## src/rtl/serializador_paralelo_serial.sv

```systemverilog
// serializador_paralelo_serial: parallel-to-serial stage with a one-word holding register
// for gapless streaming of WIDTH-bit words, one bit per clock on out.
module serializador_paralelo_serial #(
    parameter int WIDTH     = 8,
    parameter bit LSB_FIRST = 1'b0
) (
    input  logic             clock,
    input  logic             reset,
    input  logic [WIDTH-1:0] data_in,
    input  logic             data_valid,
    output logic             data_ready,
    output logic             out,
    output logic             out_valid,
    output logic             out_last,
    output logic             busy
);
    localparam int CW = $clog2(WIDTH);
    typedef enum logic {IDLE, SHIFT} state_t;
    state_t state, state_nx;
    logic [WIDTH-1:0] hold, hold_nx, shreg, shreg_nx;
    logic [CW-1:0] cnt, cnt_nx;
    logic hold_full, hold_full_nx, accept, load, word_end;
    // data_ready depends on registered hold_full only, so accept and load never coincide
    assign data_ready = !hold_full && !reset;
    assign accept     = data_valid && data_ready;
    assign word_end   = state == SHIFT && cnt == CW'(WIDTH - 1);
    assign load       = hold_full && (state == IDLE || word_end);
    assign out_valid  = state == SHIFT;
    assign out_last   = word_end;
    assign out        = out_valid && (LSB_FIRST ? shreg[0] : shreg[WIDTH-1]);
    assign busy       = out_valid || hold_full;
    always_comb begin
        state_nx     = state;
        shreg_nx     = shreg;
        cnt_nx       = cnt;
        hold_nx      = accept ? data_in : hold;
        hold_full_nx = accept ? 1'b1 : load ? 1'b0 : hold_full;
        if (load) begin
            state_nx = SHIFT;
            shreg_nx = hold;
            cnt_nx   = '0;
        end else if (word_end) begin
            state_nx = IDLE;
            cnt_nx   = '0;
        end else if (state == SHIFT) begin
            shreg_nx = LSB_FIRST ? shreg >> 1 : shreg << 1;
            cnt_nx   = cnt + 1'b1;
        end
    end
    always_ff @(posedge clock) begin
        if (reset) begin
            state     <= IDLE;
            shreg     <= '0;
            cnt       <= '0;
            hold      <= '0;
            hold_full <= 1'b0;
        end else begin
            state     <= state_nx;
            shreg     <= shreg_nx;
            cnt       <= cnt_nx;
            hold      <= hold_nx;
            hold_full <= hold_full_nx;
        end
    end
endmodule

```

## config.mk

```make
export PLATFORM = asap7
export DESIGN_NAME = serializador_paralelo_serial
export DESIGN_NICKNAME = d
export VERILOG_FILES = /design/src/rtl/serializador_paralelo_serial.sv
export SDC_FILE = /design/constraint.sdc
export NUM_CORES = 1
export LEC_CHECK = 0
export ABC_AREA = 1
export BUFFER_PORTS_ARGS = -buffer_cell BUFx2_ASAP7_75t_R
export CAP_MARGIN = 20
export CORE_ASPECT_RATIO = 0.9
export CORE_UTILIZATION = 56
export CORNER = TC
export DETAILED_ROUTE_END_ITERATION = 7
export PLACE_DENSITY = 0.79
export SLEW_MARGIN = 20
export SYNTH_ARGS = -nofsm -noshare
export SYNTH_HDL_FRONTEND = slang
export SYNTH_SLANG_ARGS = --single-unit
export TNS_END_PERCENT = 5
```

## constraint.sdc

```tcl
# times in ps, capacitances in fF
create_clock -name clock -period 235 [get_ports clock]
set_input_delay 0 -clock clock [delete_from_list [all_inputs] [get_ports clock]]
set_output_delay 0 -clock clock [all_outputs]
set_load 3 [all_outputs]
```

## asap7_excerpts/config.mk

```make
# From asap7/config.mk (excerpt)
# A value set with ?= is a default, which the design's own settings replace.
export DONT_USE_CELLS          = *x1p*_ASAP7* *xp*_ASAP7*
export DONT_USE_CELLS          += SDF* ICG*
export IO_PLACER_H             ?= M4
export IO_PLACER_V             ?= M5
export PLACE_DENSITY ?= 0.60
export MIN_ROUTING_LAYER       ?= M2
export MIN_CLK_ROUTING_LAYER   ?= M4
export MAX_ROUTING_LAYER       ?= M7
```

## asap7_excerpts/tech.lef

```lef
# From asap7/lef/asap7_tech_1x_201209.lef (excerpt)
LAYER M2
  TYPE ROUTING ;
  DIRECTION HORIZONTAL ;
  WIDTH 0.018 ;
  PITCH 0.045 0.036 ;
END M2
LAYER M3
  TYPE ROUTING ;
  DIRECTION VERTICAL ;
  PITCH 0.036 ;
  WIDTH 0.018 ;
END M3
LAYER M4
  TYPE ROUTING ;
  DIRECTION HORIZONTAL ;
  PITCH 0.048 ;
  WIDTH 0.024 ;
END M4
LAYER M5
  TYPE ROUTING ;
  DIRECTION VERTICAL ;
  PITCH 0.048 ;
  WIDTH 0.024 ;
END M5
LAYER M6
  TYPE ROUTING ;
  DIRECTION HORIZONTAL ;
  PITCH 0.064 ;
  WIDTH 0.032 ;
END M6
LAYER M7
  TYPE ROUTING ;
  DIRECTION VERTICAL ;
  PITCH 0.064 ;
  WIDTH 0.032 ;
  TYPE ROUTING ;
  DIRECTION VERTICAL ;
END M7
# From asap7/lef/asap7sc7p5t_28_R_1x_220121a.lef (excerpt)
SITE asap7sc7p5t
  CLASS CORE ;
  SIZE 0.054 BY 0.270 ;
END asap7sc7p5t
```

## asap7_excerpts/setRC.tcl

```tcl
# From asap7/setRC.tcl (excerpt)
# Resistance in kohm and capacitance in fF, per um of wire. Final timing uses extracted values instead.
set_layer_rc -layer M2 -resistance 4.62311E-02 -capacitance 1.84542E-01
set_layer_rc -layer M3 -resistance 3.63251E-02 -capacitance 1.53955E-01
set_layer_rc -layer M4 -resistance 2.03083E-02 -capacitance 1.89434E-01
set_layer_rc -layer M5 -resistance 1.93005E-02 -capacitance 1.71593E-01
set_layer_rc -layer M6 -resistance 1.18619E-02 -capacitance 1.76146E-01
set_layer_rc -layer M7 -resistance 1.25311E-02 -capacitance 1.47030E-01
set_wire_rc -signal -resistance 3.23151E-02 -capacitance 1.73323E-01
set_wire_rc -clock -resistance 5.13971E-02 -capacitance 1.44549E-01
```

## asap7_excerpts/cells.lib

```liberty
/* Excerpt of the cell library that the flow read, with its values unchanged. Cells: for some kinds
   of gate, the type with the most instances after synthesis of the first run. It also covers part
   of the worst setup path after synthesis of the first run. Some of that path's arcs have their
   delay table, with only the index points near the path's slews and loads. Units and nominal
   conditions, the same in each file, are given once. Everything else is left out. */
/* asap7/lib/NLDM/asap7sc7p5t_AO_RVT_TT_nldm_211120.lib.gz */
library (asap7sc7p5t_AO_RVT_TT_nldm_211120) {
  delay_model : table_lookup;
  capacitive_load_unit (1,ff);
  leakage_power_unit : "1pW";
  time_unit : "1ps";
  voltage_unit : "1V";
  nom_temperature : 25;
  nom_voltage : 0.7;
  operating_conditions (PVT_0P7V_25C) {
    process : 1;
    temperature : 25;
    voltage : 0.7;
  }
  lu_table_template (delay_template_7x7_x1) {
    variable_1 : input_net_transition;
    variable_2 : total_output_net_capacitance;
  }
  cell (AOI21x1_ASAP7_75t_R) {
    area : 0.11664;
    leakage_power () {
      value : 126.959;
    }
    pin (Y) {
      direction : output;
      function : "(!A1 * !B) + (!A2 * !B)";
      max_capacitance : 23.04;
      timing () {
        related_pin : "A2";
        timing_sense : negative_unate;
        timing_type : combinational;
        cell_fall (delay_template_7x7_x1) {
          index_1 ("10, 20, 40");
          index_2 ("5.76, 11.52");
          values ( \
            "23.5011, 39.8788", \
            "25.9404, 42.3269", \
            "30.7354, 47.1422" \
          );
        }
      }
    }
    pin (A1) {
      direction : input;
      capacitance : 1.11252;
    }
    pin (A2) {
      direction : input;
      capacitance : 0.963289;
    }
    pin (B) {
      direction : input;
      capacitance : 1.13437;
    }
  }
}
/* asap7/lib/NLDM/asap7sc7p5t_INVBUF_RVT_TT_nldm_220122.lib.gz */
library (asap7sc7p5t_INVBUF_RVT_TT_nldm_211120) {
  cell (INVx1_ASAP7_75t_R) {
    area : 0.04374;
    leakage_power () {
      value : 51.1588;
    }
    pin (Y) {
      direction : output;
      function : "!A";
      max_capacitance : 46.08;
    }
    pin (A) {
      direction : input;
      capacitance : 0.619928;
    }
  }
}
/* asap7/lib/NLDM/asap7sc7p5t_OA_RVT_TT_nldm_211120.lib.gz */
library (asap7sc7p5t_OA_RVT_TT_nldm_211120) {
  lu_table_template (delay_template_7x7_x1) {
    variable_1 : input_net_transition;
    variable_2 : total_output_net_capacitance;
  }
  cell (OA21x2_ASAP7_75t_R) {
    area : 0.10206;
    pin (Y) {
      direction : output;
      function : "(A1 * B) + (A2 * B)";
      max_capacitance : 92.16;
      timing () {
        related_pin : "A1";
        timing_sense : positive_unate;
        timing_type : combinational;
        cell_fall (delay_template_7x7_x1) {
          index_1 ("40, 80");
          index_2 ("1.44, 2.88");
          values ( \
            "32.2388, 35.7356", \
            "39.1001, 42.8197" \
          );
        }
      }
    }
    pin (A1) {
      direction : input;
      capacitance : 0.554684;
    }
    pin (A2) {
      direction : input;
      capacitance : 0.584891;
    }
    pin (B) {
      direction : input;
      capacitance : 0.572654;
    }
  }
  cell (OAI21x1_ASAP7_75t_R) {
    area : 0.11664;
    leakage_power () {
      value : 140.085;
    }
    pin (Y) {
      direction : output;
      function : "(!A1 * !A2) + (!B)";
      max_capacitance : 46.08;
    }
    pin (A1) {
      direction : input;
      capacitance : 1.1124;
    }
    pin (A2) {
      direction : input;
      capacitance : 0.952497;
    }
    pin (B) {
      direction : input;
      capacitance : 1.25069;
    }
  }
}
/* asap7/lib/NLDM/asap7sc7p5t_SEQ_RVT_TT_nldm_220123.lib */
library (asap7sc7p5t_SEQ_RVT_TT_nldm_220123) {
  lu_table_template (delay_template_7x7) {
    variable_1 : input_net_transition;
    variable_2 : total_output_net_capacitance;
  }
  cell (DFFHQNx1_ASAP7_75t_R) {
    area : 0.2916;
    leakage_power () {
      value : 229.737;
    }
    pin (QN) {
      direction : output;
      function : "IQN";
      max_capacitance : 46.08;
      timing () {
        related_pin : "CLK";
        timing_sense : non_unate;
        timing_type : rising_edge;
        cell_rise (delay_template_7x7) {
          index_1 ("5, 10");
          index_2 ("2.88, 5.76");
          values ( \
            "59.6949, 73.0025", \
            "61.4278, 74.7336" \
          );
        }
      }
    }
    pin (CLK) {
      direction : input;
      capacitance : 0.474736;
    }
    pin (D) {
      direction : input;
      capacitance : 0.558822;
    }
    ff (IQN,IQNN) {
      clocked_on : "CLK";
      next_state : "!D";
    }
  }
}
/* asap7/lib/NLDM/asap7sc7p5t_SIMPLE_RVT_TT_nldm_211120.lib.gz */
library (asap7sc7p5t_SIMPLE_RVT_TT_nldm_211120) {
  lu_table_template (delay_template_7x7_x1) {
    variable_1 : input_net_transition;
    variable_2 : total_output_net_capacitance;
  }
  cell (NAND2x1_ASAP7_75t_R) {
    area : 0.08748;
    leakage_power () {
      value : 91.2355;
    }
    pin (Y) {
      direction : output;
      function : "(!A) + (!B)";
      max_capacitance : 46.08;
    }
    pin (A) {
      direction : input;
      capacitance : 0.990183;
    }
    pin (B) {
      direction : input;
      capacitance : 0.990331;
    }
  }
  cell (NAND2x2_ASAP7_75t_R) {
    area : 0.1458;
    pin (Y) {
      direction : output;
      function : "(!A) + (!B)";
      max_capacitance : 92.16;
      timing () {
        related_pin : "B";
        timing_sense : negative_unate;
        timing_type : combinational;
        cell_rise (delay_template_7x7_x1) {
          index_1 ("40, 80");
          index_2 ("1.44, 2.88");
          values ( \
            "17.9853, 22.6464", \
            "24.4276, 30.8978" \
          );
        }
      }
    }
    pin (A) {
      direction : input;
      capacitance : 1.92205;
    }
    pin (B) {
      direction : input;
      capacitance : 2.03952;
    }
  }
  cell (NOR2x2_ASAP7_75t_R) {
    area : 0.1458;
    pin (Y) {
      direction : output;
      function : "(!A * !B)";
      max_capacitance : 92.16;
      timing () {
        related_pin : "A";
        timing_sense : negative_unate;
        timing_type : combinational;
        cell_fall (delay_template_7x7_x1) {
          index_1 ("40, 80, 160");
          index_2 ("5.76, 11.52");
          values ( \
            "27.9938, 37.7915", \
            "37.7358, 50.7992", \
            "51.1371, 69.0059" \
          );
        }
      }
    }
    pin (A) {
      direction : input;
      capacitance : 1.93079;
    }
    pin (B) {
      direction : input;
      capacitance : 2.05083;
    }
  }
}
```

# Use of the excerpt's cells after synthesis of the first run
# synth_cell_usage
cell_type	count	area_um2
AOI21x1	25	2.916
DFFHQNx1	21	6.124
INVx1	17	0.744
NAND2x1	11	0.962
OAI21x1	8	0.933
NOR2x2	2	0.292
OA21x2	2	0.204
NAND2x2	1	0.146
types not in the excerpt (14)	28	3.455
all cells	115	15.776

# Slew, load and delay along the worst setup path after synthesis of the first run
# OpenSTA, ideal clock, no wires.
# synth_path_start
path_kind	reg2reg
launch_clock_arrival_ps	0.0
# synth_path_arcs
cell_type	arc	edges	in_slew_ps	fanout	load_cap_fF	cell_delay_ps
DFFHQNx1	CLK -> QN	rise -> rise	0.0	3	3.38	60.3
NOR2x2	A -> Y	rise -> fall	41.2	10	9.35	34.5
NAND2x2	B -> Y	fall -> rise	41.8	2	1.93	19.9
AOI21x1	A2 -> Y	rise -> fall	21.8	9	8.37	33.8
OA21x2	A1 -> Y	fall -> fall	59.4	1	2.04	37.1
NOR2x2	B -> Y	fall -> rise	14.6	1	0.56	9.1
# synth_path_end
arrival_ps	194.5
t_required_ps	214.5
slack_ps	20.0

==> results of run 1 <==
[synthesized netlist by cell type]
master and instances:
AO21x1 1, NOR3x1 3, BUFx3 1, NOR2x2 2, AND2x2 1, OAI22x1 1, INVx3 1, INVx1 17
NOR2x1 4, AOI211x1 7, AOI21x1 25, AND3x1 1, OAI21x1 8, XNOR2x2 1, INVx2 2, NAND2x1 11
DFFHQNx1 21, NAND2x2 1, BUFx6f 2, BUFx2 2, INVx6 1, OA21x2 2
[kinds of logic (layout without fill, tap and decap cells)]
| group | Yosys count | count (layout) |
|---|---|---|
| xor+xnor | 1 | 1 |
| buf+inv | 26 | 77 |
| simple gates | 23 | 23 |
| compound gates | 44 | 44 |
| flops | 21 | 21 |
[per-stage QoR]
| step | hold WS [ps] | setup slack [ps] | total power [uW] | cell area (sq um) |
|---|---|---|---|---|
| finish | 3.365 | 6.573 | 214.8 | 20.46 |
| global route | 3.274 | 0.8359 | 219.7 | 20.46 |
| CTS | 2.949 | 11.11 | 213.9 | 20.46 |
| detailed placement | 25.09 | 27.27 | 158.5 | 17.83 |
| global placement | 24.28 | 31.45 | 158.0 | 17.83 |
| floorplan | 6.000 | 20.03 | 152.0 | 15.78 |
[worst max-delay path: stages (launching register included)]
cell	delay, ps
DFFHQNx1	80
AND3x1	32
INVx3	30
OAI21x1	15
BUFx2	23
AOI21x1	13
BUFx2	21
[worst paths after layout]
check                                from        to  slack (ps)  depth (start not counted)
worst min-delay path                reset  shreg[0]           3                          3
worst max register to register  hold_full   hold[5]           7                          6
worst max-delay path            hold_full   hold[5]           7                          6
worst min register to register   shreg[1]  shreg[2]          68                          3
[cells in the final DEF, fill, tap and decap left out, types with 2 or more instances in the layout]
master and count:
NOR2x2 2, AOI211x1 7, INVx2 2, DFFHQNx1 21
NOR2x1 4, NAND2x1 11, BUFx3 5, OAI21x1 8
BUFx2 51, INVx1 17, AOI21x1 25, OA21x2 2
NOR3x1 3
[final cells by class]
| type | instances | area share |
|---|---|---|
| Clock buffer | 4 | 0.01426 |
| Inverter | 21 | 0.05132 |
| Multi-Input combinational cell | 68 | 0.3949 |
| Sequential cell | 21 | 0.2994 |
| Tap cell | 36 | 0.05132 |
| Timing Repair Buffer | 52 | 0.1889 |
[flip-flops by register name (all words and copies together), names as in the netlist]
register   cells
cnt            3
hold           8
out_valid      1
hold_full      1
shreg          8
[per-layer routing]
| metal | vias up | GRT usage |
|---|---|---|
| M7 | - | 0 |
| M6 | 0 | 0 |
| M5 | 0 | 0.01984 |
| M4 | 11 | 0.02370 |
| M3 | 42 | 0.1462 |
| M2 | 598 | 0.1440 |
| M1 | 476 | - |
[repair_timing]
item	in CTS	in global routing
endpoints found under the hold margin	8	0
gates resized for setup	0	0
hold buffers	32	0
[power breakdown]
group          switching, uW  total [uW]  internal, uW
Clock                   32.9        50.4          17.4
Sequential              4.88         117           112
Combinational           26.6        47.2          20.6
Total                   64.4         215           150
==> results.json, run 1 <==
{
  "outcome": "completed",
  "grt_pass1_vias": 1119,
  "drt_pass1_iterations": 2,
  "fin_util": 0.7567,
  "cts_buffer_depth": 2,
  "synth-seq-cells": 21,
  "seq_area_frac_synth": 0.3882,
  "top_layer_used": "M5",
  "drive_gt1_frac": 0.4036,
  "period_share": 0.9720,
  "synth-xor-area-share": 0.01017,
  "hold_class": "in -> reg",
  "diodes": 0,
  "initial_core_util": 0.5836,
  "io_buffer_count": 15,
  "wl_m2_um": 108,
  "clkTransAtPathRegs_ps": 37,
  "crit_path_start_kind": "flop",
  "final-setup-viol-count": 0,
  "cts_max_level": 1,
  "wl_per_cell_um": 1.342,
  "syn_inst": 115,
  "ant_nets": 0,
  "max_cap_viol_count": 0,
  "root_buffer": "BUFx2",
  "max_slew.worst_pin.slew_ps": 97.93,
  "gp_congestion": 0.4839,
  "drt_iter0_markers": 35,
  "fmax_ghz": 4.378,
  "yosysTopAreaCellShare": 0.3882,
  "via_per_inst": 5.579,
  "die_w_um": 7.594,
  "synth_comb_area_leader": "compound AO/OA/AOI/OAI gates",
  "grt_overflow": 0,
  "rsz0062_at_grt": "no",
  "critPathArrivalTime_ps": 267,
  "grt_max_degree": 18,
  "rows": 18,
  "dr_wl_m3_um": 142,
  "core-area_sq_um": 27.03,
  "cts_tree": "done",
  "syn-num-nets": 126,
  "synthTopCellsByArea": "DFFHQNx1 (39%), AOI21x1 (18%), AOI211x1 (7.8%)",
  "hpwlAfterDp_um": 177,
  "die_area_sq_um": 53.42,
  "drc": 0,
  "end_kind": "flop",
  "synth_fa_ha_area_frac": 0,
  "final_cells": 202,
  "wl_m4_um": 13,
  "wl_um": 271,
  "leakage_uw": 0.01649,
  "fin_skew_ps": 4.247,
  "yosys_warnings": 1,
  "synth-compound-area-share": 0.3494,
  "ioPinCount": 16,
  "fin_crit_ps": 228.4,
  "multi_input_area_sq_um": 8.077,
  "tns_ps": 0,
  "fin_nets": 178,
  "vias": 1127,
  "areaGrowthSynthToFinish_pct": 29.66,
  "relSlewSlack": 0.6940,
  "path_class": "reg -> reg",
  "cts_setup_buffers": 0,
  "insertion_delay_ps": 48,
  "placed_cells": 166,
  "syn_avg_cell_area_sq_um": 0.1372,
  "crit_required_ps": 273,
  "clock-sinks": 21,
  "grt_use_total": 0.06876,
  "cts_made_buffers": 3,
  "synthSimpleGateAreaFrac": 0.1525,
  "finalHoldViolCount": 0,
  "grt_pass1_wl_um": 485,
  "slew_violations": 0,
  "seqCellArea_sq_um": 6.124,
  "fp.dieH_um": 7.035,
  "synth_area_sq_um": 15.78,
  "power_density_mw_per_mm2": 10500,
  "max-vdd-ir-drop_uv": 5478,
  "synth.largest_area_cell": "DFFHQNx1",
  "synth.distinct_cells": 22,
  "fillers": 115,
  "worstPathMaxFanout": 17
}
(Power assumes the default switching activity.)
==> inputs of run 2 (changes only) <==
Settings changed: CORE_UTILIZATION 56 to 51, PLACE_DENSITY 0.79 to 0.76, SKIP_CTS_REPAIR_TIMING set to 1.
Clock period 235 ps to 190 ps, I/O delays scaled along.
==> results.json, run 2 (synthesized netlist as in run 1, its figures left out) <==
{
  "design_area_sq_um": 20.79,
  "fp.dieH_um": 7.276,
  "p_total_uw": 267.2,
  "drc": 0,
  "root_buffer": "BUFx2",
  "power_density_mw_per_mm2": 12850,
  "finalHoldViolCount": 0,
  "grt_use_total": 0.05803,
  "dp_slack_ps": 6.128,
  "fin_skew_ps": 3.608,
  "cts_tree": "done",
  "io_buffer_count": 15,
  "r2r_cells": 6,
  "hp-start": "data_in[7]",
  "mostFrequentLayoutCell": "BUFx2",
  "max_cap_viol_count": 0,
  "drive_gt1_frac": 0.3913,
  "via_per_inst": 5.508,
  "leakage_uw": 0.01797,
  "seqCellArea_sq_um": 6.124,
  "rows": 19,
  "outcome": "complete, but fails checks",
  "crit_path_start_kind": "flop",
  "gp_congestion": 0.4716,
  "wl_m4_um": 17,
  "vias": 1096,
  "grt_overflow": 0,
  "mostFrequentLayoutCells": "BUFx2 (34), AOI21x1 (25), DFFHQNx1 (21), INVx1 (17)",
  "clkTransAtPathRegs_ps": 36,
  "diodes": 0,
  "max_slew.worst_pin.slew_ps": 67.57,
  "hold_class": "in -> reg",
  "regToRegSetupSlack_ps": 1,
  "hpwlAfterDp_um": 182.2,
  "grt_pass1_vias": 952,
  "relSlewSlack": 0.7888,
  "end_kind": "output port",
  "insertion_delay_ps": 47,
  "period_share": 1.012,
  "cts_made_buffers": 3,
  "slew_violations": 0,
  "wl_um": 264,
  "rsz0062_at_grt": "yes",
  "critPathArrivalTime_ps": 192,
  "dr_wl_m3_um": 136,
  "clock-sinks": 21,
  "drt_pass1_iterations": 2,
  "ioPinCount": 16,
  "startpoint": "out_valid",
  "drt_iter0_markers": 24,
  "r2r-start": "cnt[1]",
  "place_area_sq_um": 18.79,
  "fmax_ghz": 5.202,
  "fin_hold_ws_ps": 0.9729,
  "die_w_um": 7.862,
  "wl_per_cell_um": 1.327,
  "cts_max_level": 1,
  "max-vdd-ir-drop_uv": 9077,
  "fin_crit_ps": 192.2,
  "final-setup-viol-count": 1,
  "grt_pass1_wl_um": 422,
  "hold-path-cell-count": 5,
  "violations": "negative setup slack",
  "path_class": "reg -> out",
  "initial_core_util": 0.5273,
  "wl_m2_um": 101,
  "fillers": 151,
  "worst_slack_ps": -2.217,
  "multi_input_area_sq_um": 8.136,
  "fin_nets": 173,
  "core-area_sq_um": 29.92,
  "reg_top3": "hold (8), shreg (8), cnt (3)",
  "cts_buffer_depth": 2,
  "crit_required_ps": 190,
  "die_area_sq_um": 57.20,
  "grt_max_degree": 15,
  "worstPathMaxFanout": 6,
  "areaGrowthSynthToFinish_pct": 31.79,
  "tns_ps": -2.217,
  "ant_nets": 0,
  "holdPathEnd": "hold[7]",
  "timing.rr.end": "shreg[2]"
}
[run 2: cell count changes in the layout (fill, tap and decap cells not counted)]
cell	previous run	this run
NAND2x2	1	2
BUFx2	51	34
BUFx3	5	10
NAND2x1	11	10
BUFx6f	0	7
[run 2: worst max path at each step]
stage                           end  depth (start not counted)
after floorplan           hold_full                          5
after global placement     shreg[6]                          5
after detailed placement   shreg[2]                          6
after CTS                  out_last                          4
after global routing       out_last                          4
final                      out_last                          4
[run 2: routing by layer]
| layer | track usage | part of all wire |
|---|---|---|
| M2 | 0.1356 | 0.38 |
| M7 | 0 | 0 |
| M5 | 0.02121 | 0.034 |
| M4 | 0.02624 | 0.064 |
| M3 | 0.1038 | 0.52 |
| M6 | 0 | 0 |
[run 2: final cells by class]
type / count / area share
sequential: 21 / 0.2945
inverter: 21 / 0.05049
tap: 38 / 0.05330
multi-input combinational: 68 / 0.3913
clock buffer: 4 / 0.01403
timing repair buffer: 47 / 0.1964
[run 2: power breakdown]
group / switching [uW] / internal, uW / leakage (uW)
registers: 5.30 / 139 / 0.00467
clock network: 39.3 / 21.5 / 0.000273
logic: 33.6 / 28.5 / 0.0130
[run 2: stage by stage]
step	cells	utilization
4_1_cts	179	0.6379
6_report	199	0.6949
2_1_floorplan	115	-
3_5_place_dp	175	0.6282
5_1_grt	199	0.6949
3_3_place_gp	175	0.6282
[run 2: worst max-delay path: stages, from the launching register on]
cell and delay [ps]:
DFFHQNx1 67, INVx2 25, NAND2x2 19, NOR2x1 12
BUFx3 21
==> inputs of run 3 (changes only) <==
Settings changed: GPL_TIMING_DRIVEN set to 0.
==> results.json, run 3 (synthesized netlist as in run 1, its figures left out) <==
{
  "fmax_ghz": 4.911,
  "crit_slowest_cell": "DFFHQNx1",
  "io_buffer_count": 14,
  "fin_hold_ws_ps": -1.562,
  "mostFrequentLayoutCells": "BUFx2 (42), AOI21x1 (26), DFFHQNx1 (21), INVx1 (17), NAND2x1 (10)",
  "cts_made_buffers": 3,
  "startpoint": "out_valid",
  "worstPathMaxFanout": 4,
  "grt_max_degree": 13,
  "cts_max_level": 1,
  "drc": 0,
  "slew_violations": 0,
  "grt_pass1_wl_um": 397,
  "critPathArrivalTime_ps": 240,
  "grt_pass1_vias": 970,
  "max_slew.worst_pin.slew_ps": 67.38,
  "cp_cell_sequence": "INVx2 -> BUFx6f -> AOI21x1 -> BUFx6f -> OA21x2 -> NOR2x2",
  "final_cells": 205,
  "p_total_uw": 288.5,
  "cp.depth": 6,
  "areaGrowthSynthToFinish_pct": 34.84,
  "p_sw_uw": 82.58,
  "insertion_delay_ps": 49,
  "cts_buffer_depth": 2,
  "rows": 19,
  "crit_path_start_kind": "flop",
  "clkTransAtPathRegs_ps": 40,
  "p_clk_frac": 0.282,
  "core-area_sq_um": 29.92,
  "relSlewSlack": 0.7894,
  "p_sw_frac": 0.2862,
  "drt_iter0_markers": 3,
  "fin_nets": 179,
  "root_buffer": "BUFx2",
  "fp.dieH_um": 7.276,
  "drt_pass1_iterations": 2,
  "outcome": "complete, but fails checks",
  "wl_um": 263,
  "drive_gt1_frac": 0.4072,
  "die_area_sq_um": 57.20,
  "gp_congestion": 0.4736,
  "reg_top3": "hold (8), shreg (8), cnt (3)",
  "leakage_uw": 0.01819,
  "r2r_cells": 6,
  "period_share": 1.072,
  "path_class": "reg -> reg",
  "power_density_mw_per_mm2": 13560,
  "clock-sinks": 21,
  "diodes": 0,
  "path_buf_inv": 3,
  "mostFrequentLayoutCell": "BUFx2",
  "wl_per_cell_um": 1.283,
  "combPwrFrac": 0.219,
  "grt_use_total": 0.05462,
  "pwr-share-seq": 0.499,
  "finalHoldViolCount": 2,
  "via_per_inst": 5.385,
  "max_cap_viol_count": 0,
  "die_w_um": 7.862,
  "internal_power_uw": 205.9,
  "multi_input_area_sq_um": 8.252,
  "final-setup-viol-count": 15,
  "fillers": 152,
  "placed_cells": 167,
  "crit_required_ps": 227,
  "r2r-start": "out_valid",
  "end_kind": "flop",
  "vias": 1104,
  "ant_nets": 0,
  "fin_crit_ps": 203.6,
  "rsz0062_at_grt": "yes",
  "timing.rr.end": "hold_full",
  "max-vdd-ir-drop_uv": 9386,
  "hold_class": "in -> reg",
  "slowest_delay_ps": 70,
  "regToRegSetupSlack_ps": -14,
  "initial_core_util": 0.5273,
  "worst_slack_ps": -13.63,
  "endpoint": "hold_full",
  "seqCellArea_sq_um": 6.124,
  "violations": "negative hold slack, negative setup slack",
  "cts_tree": "done",
  "ioPinCount": 16,
  "hpwlAfterDp_um": 174.9,
  "crit_family": "flip-flops",
  "critPathMostFrequentCell": "BUFx6f",
  "fin_skew_ps": 4.118,
  "grt_overflow": 0
}
## run 3: cell types whose count changed in the layout (fill, tap and decap cells not counted)
cell	change
BUFx6f	-2
INVx3	+1
BUFx10	+1
BUFx2	+8
BUFx3	-3
BUFx4f	+1
AOI21x1	+1
INVx2	-1
## run 3: worst reg2reg max path, stage by stage (launching register included)
cell and delay, ps:
DFFHQNx1 70, INVx2 24, BUFx6f 24, AOI21x1 15, BUFx6f 23, OA21x2 27
NOR2x2 9
## run 3: through the flow
step / worst slack [ps] / hold slack, ps / TNS [ps] / utilization / instance area (sq um)
global placement: -38.34 / 19.82 / -338.5 / 0.5984 / 17.90
CTS: -41.57 / -38.98 / -464.1 / 0.6126 / 18.33
finish: -13.63 / -1.562 / -101.1 / 0.7110 / 21.27
global route: -19.32 / -0.02832 / -216.2 / 0.7110 / 21.27
detailed placement: -38.14 / 20.82 / -332.0 / 0.5984 / 17.90
floorplan: -24.62 / 6.000 / -179.8 / - / 15.78
## run 3: worst min path at each step
stage	startpoint	endpoint	slack, ps	cells after the start
after global placement	reset	out_valid	20	2
after global routing	data_in[7]	hold[7]	-0.03	5
final	data_in[7]	hold[7]	-2	5
after CTS	reset	out_valid	-39	2
after floorplan	data_in[0]	hold[0]	6	2
after detailed placement	reset	out_valid	21	2
## run 3: power groups by stage
stage	Combinational, uW	Clock, uW	Sequential [uW]
final	63.2	81.4	144
after floorplan	38.4	0	150
after global placement	46.8	0	150
after detailed placement	47.3	0	150
after global routing	65.8	84.2	144
after CTS	47.4	81.6	144
## run 3: area by class of cell
type	instances	share of cell area
clock buffer	4	0.01988
timing repair buffer	47	0.1755
tap	38	0.05209
inverter	21	0.05003
buffer	5	0.02673
sequential	21	0.2879
multi-input combinational	69	0.3879
## run 3: metal layers
| metal | GRT usage | vias to the layer above | wire length (um) |
|---|---|---|---|
| M3 | 0.1061 | 31 | 134 |
| M6 | 0 | 0 | 0 |
| M4 | 0.02324 | 13 | 13 |
| M5 | 0.01885 | 0 | 10 |
| M7 | 0 | - | 0 |
| M2 | 0.1202 | 580 | 105 |
| M1 | - | 480 | - |
